[src/rtl/lsu_stage_pkg.sv]
// Shared definitions for the load/store unit: access size masks, FSM states,
// default bus timeout and small mask helpers.
package lsu_stage_pkg;

  localparam logic [7:0] SZ_B = 8'h01;
  localparam logic [7:0] SZ_H = 8'h03;
  localparam logic [7:0] SZ_W = 8'h0F;
  localparam logic [7:0] SZ_D = 8'hFF;

  localparam int unsigned TIMEOUT_DEFAULT = 255;

  typedef enum logic [1:0] {
    ST_IDLE = 2'd0,
    ST_REQ  = 2'd1,
    ST_RESP = 2'd2
  } lsu_state_e;

  // Low address bits that must be zero for a naturally aligned access (size-1).
  function automatic logic [2:0] align_mask(input logic [7:0] be);
    logic [2:0] m;
    case (be)
      SZ_H:    m = 3'b001;
      SZ_W:    m = 3'b011;
      SZ_D:    m = 3'b111;
      default: m = 3'b000;
    endcase
    return m;
  endfunction

  // Expand a byte mask to a bit mask.
  function automatic logic [63:0] expand_mask(input logic [7:0] be);
    logic [63:0] m;
    m = '0;
    for (int unsigned i = 0; i < 8; i++) begin
      m[i*8 +: 8] = {8{be[i]}};
    end
    return m;
  endfunction

endpackage

[src/rtl/lsu_stage_load_ext.sv]
// Load data extraction: shift the aligned doubleword down to the accessed
// bytes, then sign- or zero-extend according to the access size.
module lsu_load_ext
  import lsu_stage_pkg::*;
(
  input  logic [63:0] bus_rdata_i,
  input  logic [2:0]  offset_i,
  input  logic [7:0]  byte_enable_i,
  input  logic        mem_ext_un_i,
  output logic [63:0] data_o
);

  logic [63:0] raw;

  // Shift, mask to size and extend from the size's top bit.
  always_comb begin
    raw    = bus_rdata_i >> {offset_i, 3'b000};
    data_o = raw;
    case (byte_enable_i)
      SZ_B:    data_o = {{56{~mem_ext_un_i & raw[7]}},  raw[7:0]};
      SZ_H:    data_o = {{48{~mem_ext_un_i & raw[15]}}, raw[15:0]};
      SZ_W:    data_o = {{32{~mem_ext_un_i & raw[31]}}, raw[31:0]};
      default: data_o = raw;
    endcase
  end

endmodule

[src/rtl/lsu_stage.sv]
// Load/store unit: captures one access from the core, runs a req/ack bus
// transaction with a timeout, and returns extended load data with a one-cycle
// done pulse. Misaligned accesses complete immediately with an error.
module lsu_stage
  import lsu_stage_pkg::*;
#(
  parameter int unsigned TIMEOUT_CYCLES = TIMEOUT_DEFAULT
) (
  input  logic        clk,
  input  logic        rst,
  input  logic        mem_r_ena,
  input  logic        mem_w_ena,
  input  logic [7:0]  byte_enable,
  input  logic        mem_ext_un,
  input  logic [63:0] addr,
  input  logic [63:0] wdata,
  output logic        stall,
  output logic        done,
  output logic [63:0] rdata,
  output logic        lsu_err,
  output logic        bus_req,
  output logic        bus_we,
  output logic [63:0] bus_addr,
  output logic [63:0] bus_wdata,
  output logic [63:0] bus_wmask,
  input  logic        bus_ack,
  input  logic [63:0] bus_rdata
);

  localparam logic [7:0] TO_LAST = 8'(TIMEOUT_CYCLES - 1);

  lsu_state_e  state_q;
  logic [7:0]  cnt_q;
  logic [2:0]  offset_q;
  logic [7:0]  be_q;
  logic        ext_un_q;
  logic        done_q;
  logic        err_q;
  logic [63:0] rdata_q;
  logic        bus_req_q;
  logic        bus_we_q;
  logic [63:0] bus_addr_q;
  logic [63:0] bus_wdata_q;
  logic [63:0] bus_wmask_q;

  logic        req_any;
  logic        misaligned;
  logic [7:0]  be_shift;
  logic [63:0] load_data;

  // Request decode, alignment check and shifted byte mask for the incoming access.
  always_comb begin
    req_any    = mem_r_ena | mem_w_ena;
    misaligned = (addr[2:0] & align_mask(byte_enable)) != 3'b000;
    be_shift   = byte_enable << addr[2:0];
    stall      = ((state_q == ST_IDLE) & req_any) | (state_q == ST_REQ);
  end

  lsu_load_ext u_load_ext (
    .bus_rdata_i   (bus_rdata),
    .offset_i      (offset_q),
    .byte_enable_i (be_q),
    .mem_ext_un_i  (ext_un_q),
    .data_o        (load_data)
  );

  // Transaction FSM with registered bus and completion outputs.
  always_ff @(posedge clk) begin
    if (rst) begin
      state_q     <= ST_IDLE;
      cnt_q       <= '0;
      offset_q    <= '0;
      be_q        <= '0;
      ext_un_q    <= 1'b0;
      done_q      <= 1'b0;
      err_q       <= 1'b0;
      rdata_q     <= '0;
      bus_req_q   <= 1'b0;
      bus_we_q    <= 1'b0;
      bus_addr_q  <= '0;
      bus_wdata_q <= '0;
      bus_wmask_q <= '0;
    end else begin
      done_q <= 1'b0;
      case (state_q)
        ST_IDLE: begin
          if (req_any) begin
            offset_q <= addr[2:0];
            be_q     <= byte_enable;
            ext_un_q <= mem_ext_un;
            if (misaligned) begin
              state_q <= ST_RESP;
              done_q  <= 1'b1;
              err_q   <= 1'b1;
            end else begin
              state_q     <= ST_REQ;
              cnt_q       <= '0;
              bus_req_q   <= 1'b1;
              bus_we_q    <= mem_w_ena;
              bus_addr_q  <= {addr[63:3], 3'b000};
              bus_wdata_q <= wdata << {addr[2:0], 3'b000};
              bus_wmask_q <= expand_mask(be_shift);
            end
          end
        end
        ST_REQ: begin
          cnt_q <= cnt_q + 8'd1;
          // An ack in the timeout cycle still completes the access cleanly.
          if (bus_ack) begin
            state_q   <= ST_RESP;
            bus_req_q <= 1'b0;
            done_q    <= 1'b1;
            err_q     <= 1'b0;
            if (!bus_we_q) begin
              rdata_q <= load_data;
            end
          end else if (cnt_q == TO_LAST) begin
            state_q   <= ST_RESP;
            bus_req_q <= 1'b0;
            done_q    <= 1'b1;
            err_q     <= 1'b1;
            rdata_q   <= '0;
          end
        end
        ST_RESP: begin
          state_q <= ST_IDLE;
        end
        default: begin
          state_q <= ST_IDLE;
        end
      endcase
    end
  end

  assign done      = done_q;
  assign rdata     = rdata_q;
  assign lsu_err   = err_q;
  assign bus_req   = bus_req_q;
  assign bus_we    = bus_we_q;
  assign bus_addr  = bus_addr_q;
  assign bus_wdata = bus_wdata_q;
  assign bus_wmask = bus_wmask_q;

endmodule

[config.mk]
export PLATFORM = ihp-sg13g2
export DESIGN_NAME = lsu_stage
export DESIGN_NICKNAME = d
export VERILOG_FILES = /design/src/rtl/lsu_stage_pkg.sv /design/src/rtl/lsu_stage_load_ext.sv /design/src/rtl/lsu_stage.sv
export SDC_FILE = /design/constraint.sdc
export NUM_CORES = 1
export LEC_CHECK = 0
export ABC_AREA = 0
export BUFFER_PORTS_ARGS = -buffer_cell sg13g2_buf_4
export CAP_MARGIN = 20
export CORE_MARGIN = 20
export CORE_UTILIZATION = 45
export DETAILED_ROUTE_END_ITERATION = 8
export PLACE_DENSITY = 0.71
export SYNTH_ARGS = -nofsm -noshare
export SYNTH_HDL_FRONTEND = slang
export SYNTH_SLANG_ARGS = --single-unit
[constraint.sdc]
create_clock -name clk -period 1.6 [get_ports clk]
set_input_delay 0.24 -clock clk [delete_from_list [all_inputs] [get_ports clk]]
set_output_delay 0.24 -clock clk [all_outputs]
set_load 0.01 [all_outputs]
==> flow_summary.ini, run 1 <==
[timing]
finalHoldViolations = 0
holdWs_ns = 0.109
fin_crit_ns = 1.54
timing.final.ws_setup_ns = 0.0608
drv_fanout = 0
worst_pin_slew_ns = 0.378
final-setup-viol-count = 0
drv_slew = 0
clock.fmax_mhz = 650
max_slew_margin_pct = 84.9
period_share_pct = 96.2
finClkSkew_ns = 0.0120

[finish]
final_area_um2 = 34200
multiInputGateArea_um2 = 11500
nNetsFinal = 2408
final-seq-area_um2 = 10900
syn_to_final_growth_pct = 39.1
drive_gt1_share_pct = 26.6
n_antenna_cell = 0
final_cells = 2201
fillers = 2749

[critical_path]
setup.worst_path.start = offset_q[1]$_SDFFE_PP0P_
slowest_stage = dfrbpq_2
r2r_cells = 9
critPathTopFamily = multiplexers
reg2reg_to = rdata[32]$_SDFFE_PP0P_
critPathLaunchType = register
crit_path_end_kind = register
worstPathMaxFanout = 8
slowest_delay_ns = 0.24
reg2reg_from = offset_q[1]$_SDFFE_PP0P_
cp.required_ns = 1.78
worst-path-buf-inv = 3
worstSetupPathType = register to register
cp.depth = 9
crit_arrival_ns = 1.72
endpoint = rdata[32]$_SDFFE_PP0P_
worstPathCellList = mux2_2, mux4_1, mux2_1, a22oi_1, buf_2, buf_8, buf_16, a21oi_2, a21o_1
r2r_slack_ns = 0.06

[global_routing]
grt_pass1_vias = 13200
grt_overflow = 0
grt_max_degree = 9
grt_usage_pct = 12.3
grt_pass1_wl_um = 106000
antenna_found_initial = 0

[die]
num_io_pins = 467
taps = 0
core_um2 = 53800
die-area_um2 = 74900
die_h_um = 274
start_util_pct = 45.7
std_cell_rows = 61
die_w_um = 274

[detailed_routing]
drt_iter0_markers = 849
drt_wl_total_um = 72700
ant_nets = 0
post-route-drc-count = 0
metal2_length_um = 39000
wl_per_cell_um = 33.0
vias_per_cell = 5.98
wl_metal4_um = 3310
dr_total_vias = 13200
dr.max_layer_used = Metal5
drt_first_pass_iters = 4
routed-wl-metal3_um = 30100

[placed_design]
hpwlAfterDp_um = 61700
preCtsSetupSlack_ns = -0.0382
dpl_cell_area_um2 = 32700
post-place-cells = 2161
port_buffers = 463
place.gp.congestion = 0.641

[clock_tree]
clock_sinks = 223
numCtsBuffers = 33
clk_path_buf_depth = 3
insertion_delay_ns = 0.31
cts_tree = built
clkTransAtPathRegs_ns = 0.03
htree_levels = 2
root_buffer = buf_8

[flow_run]
max-cap-violations = 0

[logic_synthesis]
syn_avg_cell_area_um2 = 16.9
synth_top_area_share_pct = 44.5
ys_top_cells_by_area = dfrbpq_1 44%, mux4_1 8.1%, nand2_1 7.9%
syn-cell-area_um2 = 24600
yosysWarnings = 1
syn_inst = 1449
synth.distinct_cells = 34
ys_ff_latch = 223
ys_seq_area_share_pct = 44.5
yosysTopAreaCell = dfrbpq_1

[pwr]
power.leakage_nw = 1490
vdd_drop_max_mv = 9.53
power.density_nw_per_um2 = 452
p_total_mw = 15.5

[run_status]
status = complete, no violations

[worst_hold_path]
hold_class = input port to register
## flip-flops by register name (all words and copies together), names as in the netlist
| name | count |
|---|---|
| bus_req | 1 |
| done | 1 |
| bus_addr | 61 |
| state_q | 2 |
| cnt_q | 8 |
| be_q | 8 |
| bus_we | 1 |
| offset_q | 3 |
| lsu_err | 1 |
| ext_un_q | 1 |
| bus_wdata | 64 |
| bus_wmask | 8 |
| rdata | 64 |
## worst register-to-register path: stages, from the launching register on
cell and delay [ns]:
dfrbpq_2 0.24, mux2_2 0.23, mux4_1 0.21, mux2_1 0.13, a22oi_1 0.13, buf_2 0.13
buf_8 0.10, buf_16 0.09, a21oi_2 0.05, a21o_1 0.11
## layer usage
layer	track usage [%]	up-vias
Metal1	-	6534
Metal2	31.9	6149
Metal3	18.1	456
Metal4	0.547	15
Metal5	0.0952	-
## cell usage in the layout (no fill, tap or decap), types with 17 or more instances in the layout
cell type,instances
a21o_1,42
a21oi_1,169
a21oi_2,31
a221oi_1,20
a22oi_1,34
and2_1,17
buf_1,170
buf_16,29
buf_2,32
buf_4,466
buf_8,19
dfrbpq_1,222
mux2_1,79
mux4_1,52
nand2_1,268
nand3_1,63
nand3b_1,19
nor2_1,92
nor3_1,40
o21ai_1,46
tiehi,223
## kinds of logic (layout without fill, tap and decap cells)
kind of cell | after synthesis | count (layout) | share of synthesized area, %
and+or+nand+nor | 546 | 546 | 18.0
DFF | 223 | 223 | 44.5
other | 2 | 226 | 0.0591
muxes | 132 | 132 | 14.0
AOI/OAI and AO/OA | 342 | 342 | 14.6
buffers and inverters | 204 | 732 | 8.81
## power breakdown
| group | internal (mW) | switching, mW | total, mW |
|---|---|---|---|
| Combinational | 1.43 | 1.45 | 2.89 |
| Sequential | 8.03 | 0.162 | 8.19 |
| Clock | 2.76 | 1.61 | 4.37 |
| Total | 12.2 | 3.23 | 15.5 |
## per-stage QoR
stage	TNS [ns]	utilization, %
2_1_floorplan	0	-
3_3_place_gp	0	60.7
3_5_place_dp	-0.390	60.7
4_1_cts	0	63.4
5_1_grt	-0.0353	63.5
6_report	0	63.5
## area by class of cell
type,count,area share (%)
multi-input cells,1020,33.5
flip-flops and latches,223,32.0
repair buffers,683,25.4
tie cells,226,4.80
clock buffers,33,4.06
inverters,15,0.244
clock inverters,1,0.0159
## synth_stat cells (all sizes together)
| cell | count |
|---|---|
| inv | 15 |
| nand3b | 19 |
| tielo | 1 |
| or4 | 2 |
| dfrbpq | 223 |
| mux4 | 52 |
| nor3 | 40 |
| mux2 | 80 |
| nand2 | 268 |
| nor2 | 96 |
| and3 | 2 |
| or3 | 3 |
| and2 | 17 |
| nor4 | 3 |
| nand4 | 3 |
| nand3 | 63 |
| nand2b | 14 |
| a221oi | 20 |
| a21o | 42 |
| o21ai | 46 |
| nor2b | 12 |
| a21oi | 200 |
| tiehi | 1 |
| a22oi | 34 |
| or2 | 4 |
| buf | 189 |
## how the worst min path moves through the flow
stage	startpoint	endpoint	slack, ns	depth (start not counted)
6_report	addr[56]	bus_addr[56]$_SDFFE_PP0P_	0.11	3
5_1_grt	addr[58]	bus_addr[58]$_SDFFE_PP0P_	0.08	3
4_1_cts	addr[18]	bus_addr[18]$_SDFFE_PP0P_	0.08	3
3_5_place_dp	bus_wmask[7]$_SDFFE_PP0P_	bus_wmask[7]$_SDFFE_PP0P_	0.29	2
3_3_place_gp	bus_wmask[7]$_SDFFE_PP0P_	bus_wmask[7]$_SDFFE_PP0P_	0.28	2
2_1_floorplan	be_q[6]$_SDFFE_PP0P_	be_q[6]$_SDFFE_PP0P_	0.29	2
## timing repair
action / in CTS / in global routing
gates resized for setup: 3 / 8
cloned: 0 / 0
setup buffers: 0 / 6
hold buffers: 0 / 0
pin swaps: 0 / 3
endpoints found under the setup margin: 23 / 40
Power figures use the tool's default switching activity.
==> inputs of run 2 (changes only) <==
==> constraint.sdc (replaced) <==
create_clock -name clk -period 1.8 [get_ports clk]
set_input_delay 0.27 -clock clk [delete_from_list [all_inputs] [get_ports clk]]
set_output_delay 0.27 -clock clk [all_outputs]
set_load 0.01 [all_outputs]
==> flow_summary.ini, run 2 (synthesis results as in run 1) <==
[placed_design]
post-place-cells = 2150
dpl_cell_area_um2 = 32400
place.gp.congestion = 0.651
preCtsSetupSlack_ns = -0.00376
port_buffers = 463
hpwlAfterDp_um = 61600

[global_routing]
grt_overflow = 0
grt_usage_pct = 12.2
grt_pass1_vias = 13100
grt_pass1_wl_um = 105000
antenna_found_initial = 0
grt_max_degree = 9

[detailed_routing]
wl_per_cell_um = 33.1
drt_first_pass_iters = 4
vias_per_cell = 5.99
drt_iter0_markers = 722
post-route-drc-count = 0
ant_nets = 0
dr_total_vias = 13100
drt_wl_total_um = 72400

[pwr]
p_total_mw = 13.7
power.density_nw_per_um2 = 404
power.leakage_nw = 1510
vdd_drop_max_mv = 11.1

[clock_tree]
post_cts.repair.setup_buffers = 0
cts_resized = 0
hold_buffers = 0
cts_tree = built
clk_path_buf_depth = 3
root_buffer = buf_8
htree_levels = 2
clock_sinks = 223
numCtsBuffers = 33
insertion_delay_ns = 0.31
clkTransAtPathRegs_ns = 0.03

[worst_hold_path]
min_to = cnt_q[7]$_SDFFE_PP0P_
holdPathStages = 2
hold_class = input port to register
hold_start = rst

[timing]
holdWs_ns = 0.120
fin_crit_ns = 1.69
drv_slew = 0
rsz0062_at_grt = false
max_slew_margin_pct = 82.0
clock.fmax_mhz = 591
timing.final.ws_setup_ns = 0.109
final-setup-viol-count = 0
setup_tns_ns = 0
period_share_pct = 93.9
worst_pin_slew_ns = 0.451
finClkSkew_ns = 0.00915
finalHoldViolations = 0
drv_fanout = 0

[flow_run]
max-cap-violations = 0

[critical_path]
worstSetupPathType = register to register
r2r_slack_ns = 0.11
r2r_cells = 11
setup.worst_path.start = offset_q[1]$_SDFFE_PP0P_
worstPathMaxFanout = 8
critPathLaunchType = register
cp.required_ns = 1.98
reg2reg_to = rdata[20]$_SDFFE_PP0P_
crit_path_end_kind = register
reg2reg_from = offset_q[1]$_SDFFE_PP0P_
crit_arrival_ns = 1.87

[finish]
n_antenna_cell = 0
final_core_util_pct = 62.9
drive_gt1_share_pct = 26.2
syn_to_final_growth_pct = 37.8
mostFrequentLayoutCells = 470 x buf_4, 268 x nand2_1, 223 x tiehi, 222 x dfrbpq_1, 169 x a21oi_1
nNetsFinal = 2391
final_cells = 2184
final_common_cell = buf_4
final_area_um2 = 33800

[die]
start_util_pct = 45.7
num_io_pins = 467
std_cell_rows = 61
taps = 0
die-area_um2 = 74900
core_um2 = 53800
die_w_um = 274
die_h_um = 274

[run_status]
status = complete, no violations
run 2: changes by cell type in the layout (fill, tap and decap cells not counted):
cell / previous run / this run
buf_8: 19 / 8
buf_2: 32 / 27
nor2b_2: 0 / 1
buf_4: 466 / 470
nor2b_1: 12 / 11
mux2_2: 1 / 0
mux2_1: 79 / 80
buf_16: 29 / 28
buf_1: 170 / 166
run 2: layout make-up:
type,instances,area [um2]
tie cells,226,1640
flip-flops and latches,223,10900
repair buffers,666,8340
inverters,15,83.5
clock buffers,33,1390
fillers,2732,19900
multi-input cells,1020,11500
clock inverters,1,5.44
run 2: routing by layer:
metal | vias to the layer above | global-route usage [%] | wire [um] | share of wire [%]
Metal1 | 6506 | - | - | -
Metal2 | 6139 | 31.5 | 38800 | 54
Metal4 | 10 | 0.496 | 3030 | 4.2
Metal5 | - | 0 | 70 | 0.097
Metal3 | 424 | 18.3 | 30500 | 42
run 2: worst max-delay path, stage by stage (launching register included):
cell,delay (ns)
dfrbpq_2,0.24
buf_2,0.15
buf_4,0.14
buf_1,0.20
buf_2,0.19
buf_1,0.17
nor2b_1,0.06
a21oi_1,0.08
o21ai_1,0.07
a22oi_1,0.10
nand2b_1,0.09
nand3_1,0.08
run 2: how the worst max path moves through the flow:
| stage | endpoint | slack [ns] |
|---|---|---|
| after floorplan | rdata[40]$_SDFFE_PP0P_ | 0.42 |
| after global placement | rdata[19]$_SDFFE_PP0P_ | 0.1 |
| after detailed placement | rdata[20]$_SDFFE_PP0P_ | -0.004 |
| after CTS | rdata[20]$_SDFFE_PP0P_ | 0.005 |
| after global routing | rdata[10]$_SDFFE_PP0P_ | 0.007 |
| final | rdata[20]$_SDFFE_PP0P_ | 0.11 |
run 2: power breakdown:
part	internal, mW	total [mW]	switching (mW)
logic	1.23	2.51	1.28
registers	7.14	7.29	0.150
clock network	2.45	3.89	1.44
total	10.8	13.7	2.87
==> inputs of run 3 (changes only) <==
--- a/config.mk
+++ b/config.mk
@@ -5,7 +5,6 @@
 export SDC_FILE = /design/constraint.sdc
 export NUM_CORES = 1
 export LEC_CHECK = 0
-export ABC_AREA = 0
 export BUFFER_PORTS_ARGS = -buffer_cell sg13g2_buf_4
 export CAP_MARGIN = 20
 export CORE_MARGIN = 20
@@ -14,4 +13,5 @@
 export PLACE_DENSITY = 0.71
 export SYNTH_ARGS = -nofsm -noshare
 export SYNTH_HDL_FRONTEND = slang
+export SYNTH_HIERARCHICAL = 1
 export SYNTH_SLANG_ARGS = --single-unit
==> flow_summary.ini, run 3 <==
[run_status]
status = complete, no violations

[placed_design]
preCtsSetupSlack_ns = 0.123
hpwlAfterDp_um = 66000
place.gp.congestion = 0.624
port_buffers = 463

[critical_path]
worstPathCellList = buf_2, buf_4, buf_2, mux2_1, mux2_1, a221oi_1, nor2_2, and2_1, a21o_1
slowest_delay_ns = 0.28
worstSetupPathType = register to register
cp.required_ns = 2.00
crit_path_end_kind = register
slowest_stage = dfrbpq_1
crit_arrival_ns = 1.83
reg2reg_from = offset_q[0]$_SDFFE_PP0P_
reg2reg_to = rdata[17]$_SDFFE_PP0P_
critPathLaunchType = register
r2r_cells = 9
worstPathMaxFanout = 8
r2r_slack_ns = 0.17

[flow_run]
max-cap-violations = 0

[die]
taps = 0
die-area_um2 = 78400
core_um2 = 56100
std_cell_rows = 62
num_io_pins = 467
die_w_um = 280
die_h_um = 280
start_util_pct = 46.2

[clock_tree]
insertion_delay_ns = 0.32
post_cts.repair.setup_buffers = 0
htree_levels = 2
clock_sinks = 223
hold_buffers = 0
clk_path_buf_depth = 3
root_buffer = buf_8
clkTransAtPathRegs_ns = 0.03
cts_resized = 0
cts_tree = built
numCtsBuffers = 33

[detailed_routing]
wl_metal4_um = 3120
routed-wl-metal3_um = 37200
vias_per_cell = 6.02
wl_per_cell_um = 32.6
ant_nets = 0
drt_wl_total_um = 77800
drt_iter0_markers = 990
dr_total_vias = 14300
drt_first_pass_iters = 4
metal2_length_um = 37200
post-route-drc-count = 0

[global_routing]
grt_pass1_vias = 14900
grt_max_degree = 9
grt_overflow = 0
antenna_found_initial = 0
grt_pass1_wl_um = 113000
grt_usage_pct = 12.6

[timing]
drv_slew = 0
rsz0062_at_grt = false
finClkSkew_ns = 0.0182
finalHoldViolations = 0
clock.fmax_mhz = 615
holdWs_ns = 0.133
max_slew_margin_pct = 86.1
final-setup-viol-count = 0
period_share_pct = 90.4
drv_fanout = 0
setup_tns_ns = 0
fin_crit_ns = 1.63
timing.final.ws_setup_ns = 0.173
worst_pin_slew_ns = 0.349

[logic_synthesis]
ys_ff_latch = 223
synth-main-ff-cell = dfrbpq_1
syn_avg_cell_area_um2 = 16.1
yosysTopAreaCell = dfrbpq_1
syn_inst = 1611
synth.distinct_cells = 37
synth.most_common_cell = dfrbpq_1
synth_top_area_share_pct = 42.2
yosysWarnings = 4
syn-cell-area_um2 = 25900
ys_top_cells_by_area = dfrbpq_1 42%, mux2_1 10%, a21oi_1 6.5%
yosys-top-cells-count = 223 x dfrbpq_1, 185 x a21oi_1, 175 x o21ai_1, 144 x mux2_1, 133 x nand3_1
ys_seq_area_share_pct = 42.2

[worst_hold_path]
hold_class = input port to register
holdPathStages = 3
min_to = bus_addr[5]$_SDFFE_PP0P_
hold_start = addr[5]

[finish]
mostFrequentLayoutCells = 476 x buf_4, 233 x buf_1, 223 x dfrbpq_1, 223 x tiehi, 185 x a21oi_1
final_core_util_pct = 63.6
n_antenna_cell = 0
drive_gt1_share_pct = 24.0
final_common_cell = buf_4
final-seq-area_um2 = 10900
multiInputGateArea_um2 = 12500
nNetsFinal = 2590
syn_to_final_growth_pct = 37.7
fillers = 2903

[pwr]
vdd_drop_max_mv = 11.1
power.density_nw_per_um2 = 400
power.leakage_nw = 1550
run 3: metal layers:
| layer | vias up | GRT usage (%) | share of wire, % |
|---|---|---|---|
| Metal1 | 7249 | - | - |
| Metal2 | 6606 | 28.9 | 48 |
| Metal3 | 466 | 21.5 | 48 |
| Metal4 | 13 | 0.412 | 4.0 |
| Metal5 | - | 0.124 | 0.33 |
run 3: kinds of logic (layout without fill, tap and decap cells):
group / Yosys count / count (layout) / synth area share, %
AND/OR/NAND/NOR: 494 / 494 / 17.9
other: 2 / 226 / 0.0560
multiplexers: 153 / 153 / 11.4
flip-flops: 223 / 223 / 42.2
XOR/XNOR: 6 / 6 / 0.336
buffers and inverters: 245 / 793 / 9.38
AO/OA/AOI/OAI: 488 / 488 / 18.8
run 3: metrics by stage:
stage          area [um2]  cells  total power, mW
6_report            35700   2383             14.3
5_1_grt             35700   2383             14.7
4_1_cts             35700   2383             14.3
3_5_place_dp        34300   2349             10.4
3_3_place_gp        34300   2349             10.3
2_1_floorplan       27500   1835             9.01
run 3: cell type report:
cell class	count	share of cell area [%]
multi-input cells	1141	35.2
clock inverters	1	0.0153
tie cells	226	4.60
repair buffers	748	25.5
flip-flops and latches	223	30.6
clock buffers	33	3.89
inverters	11	0.168
run 3: critical path: cells and delay by family, from the launching register on:
family / cells / cell delay, ns
AOI/OAI and AO/OA: 2 / 0.30
and+or+nand+nor: 2 / 0.15
muxes: 2 / 0.33
DFF: 1 / 0.28
buffers and inverters: 3 / 0.46
run 3: how the worst max path moves through the flow:
stage | from | end | cells after the start
floorplan | offset_q[2]$_SDFFE_PP0P_ | rdata[32]$_SDFFE_PP0P_ | 10
global placement | bus_rdata[63] | rdata[26]$_SDFFE_PP0P_ | 9
global route | offset_q[2]$_SDFFE_PP0P_ | rdata[26]$_SDFFE_PP0P_ | 9
finish | offset_q[0]$_SDFFE_PP0P_ | rdata[17]$_SDFFE_PP0P_ | 9
CTS | offset_q[0]$_SDFFE_PP0P_ | rdata[17]$_SDFFE_PP0P_ | 9
detailed placement | byte_enable[4] | bus_wdata[12]$_SDFFE_PP0P_ | 8
run 3: power by group:
group / total (mW) / switching, mW / internal, mW
Sequential: 7.40 / 0.174 / 7.22
Combinational: 2.97 / 1.51 / 1.46
Clock: 3.90 / 1.45 / 2.45
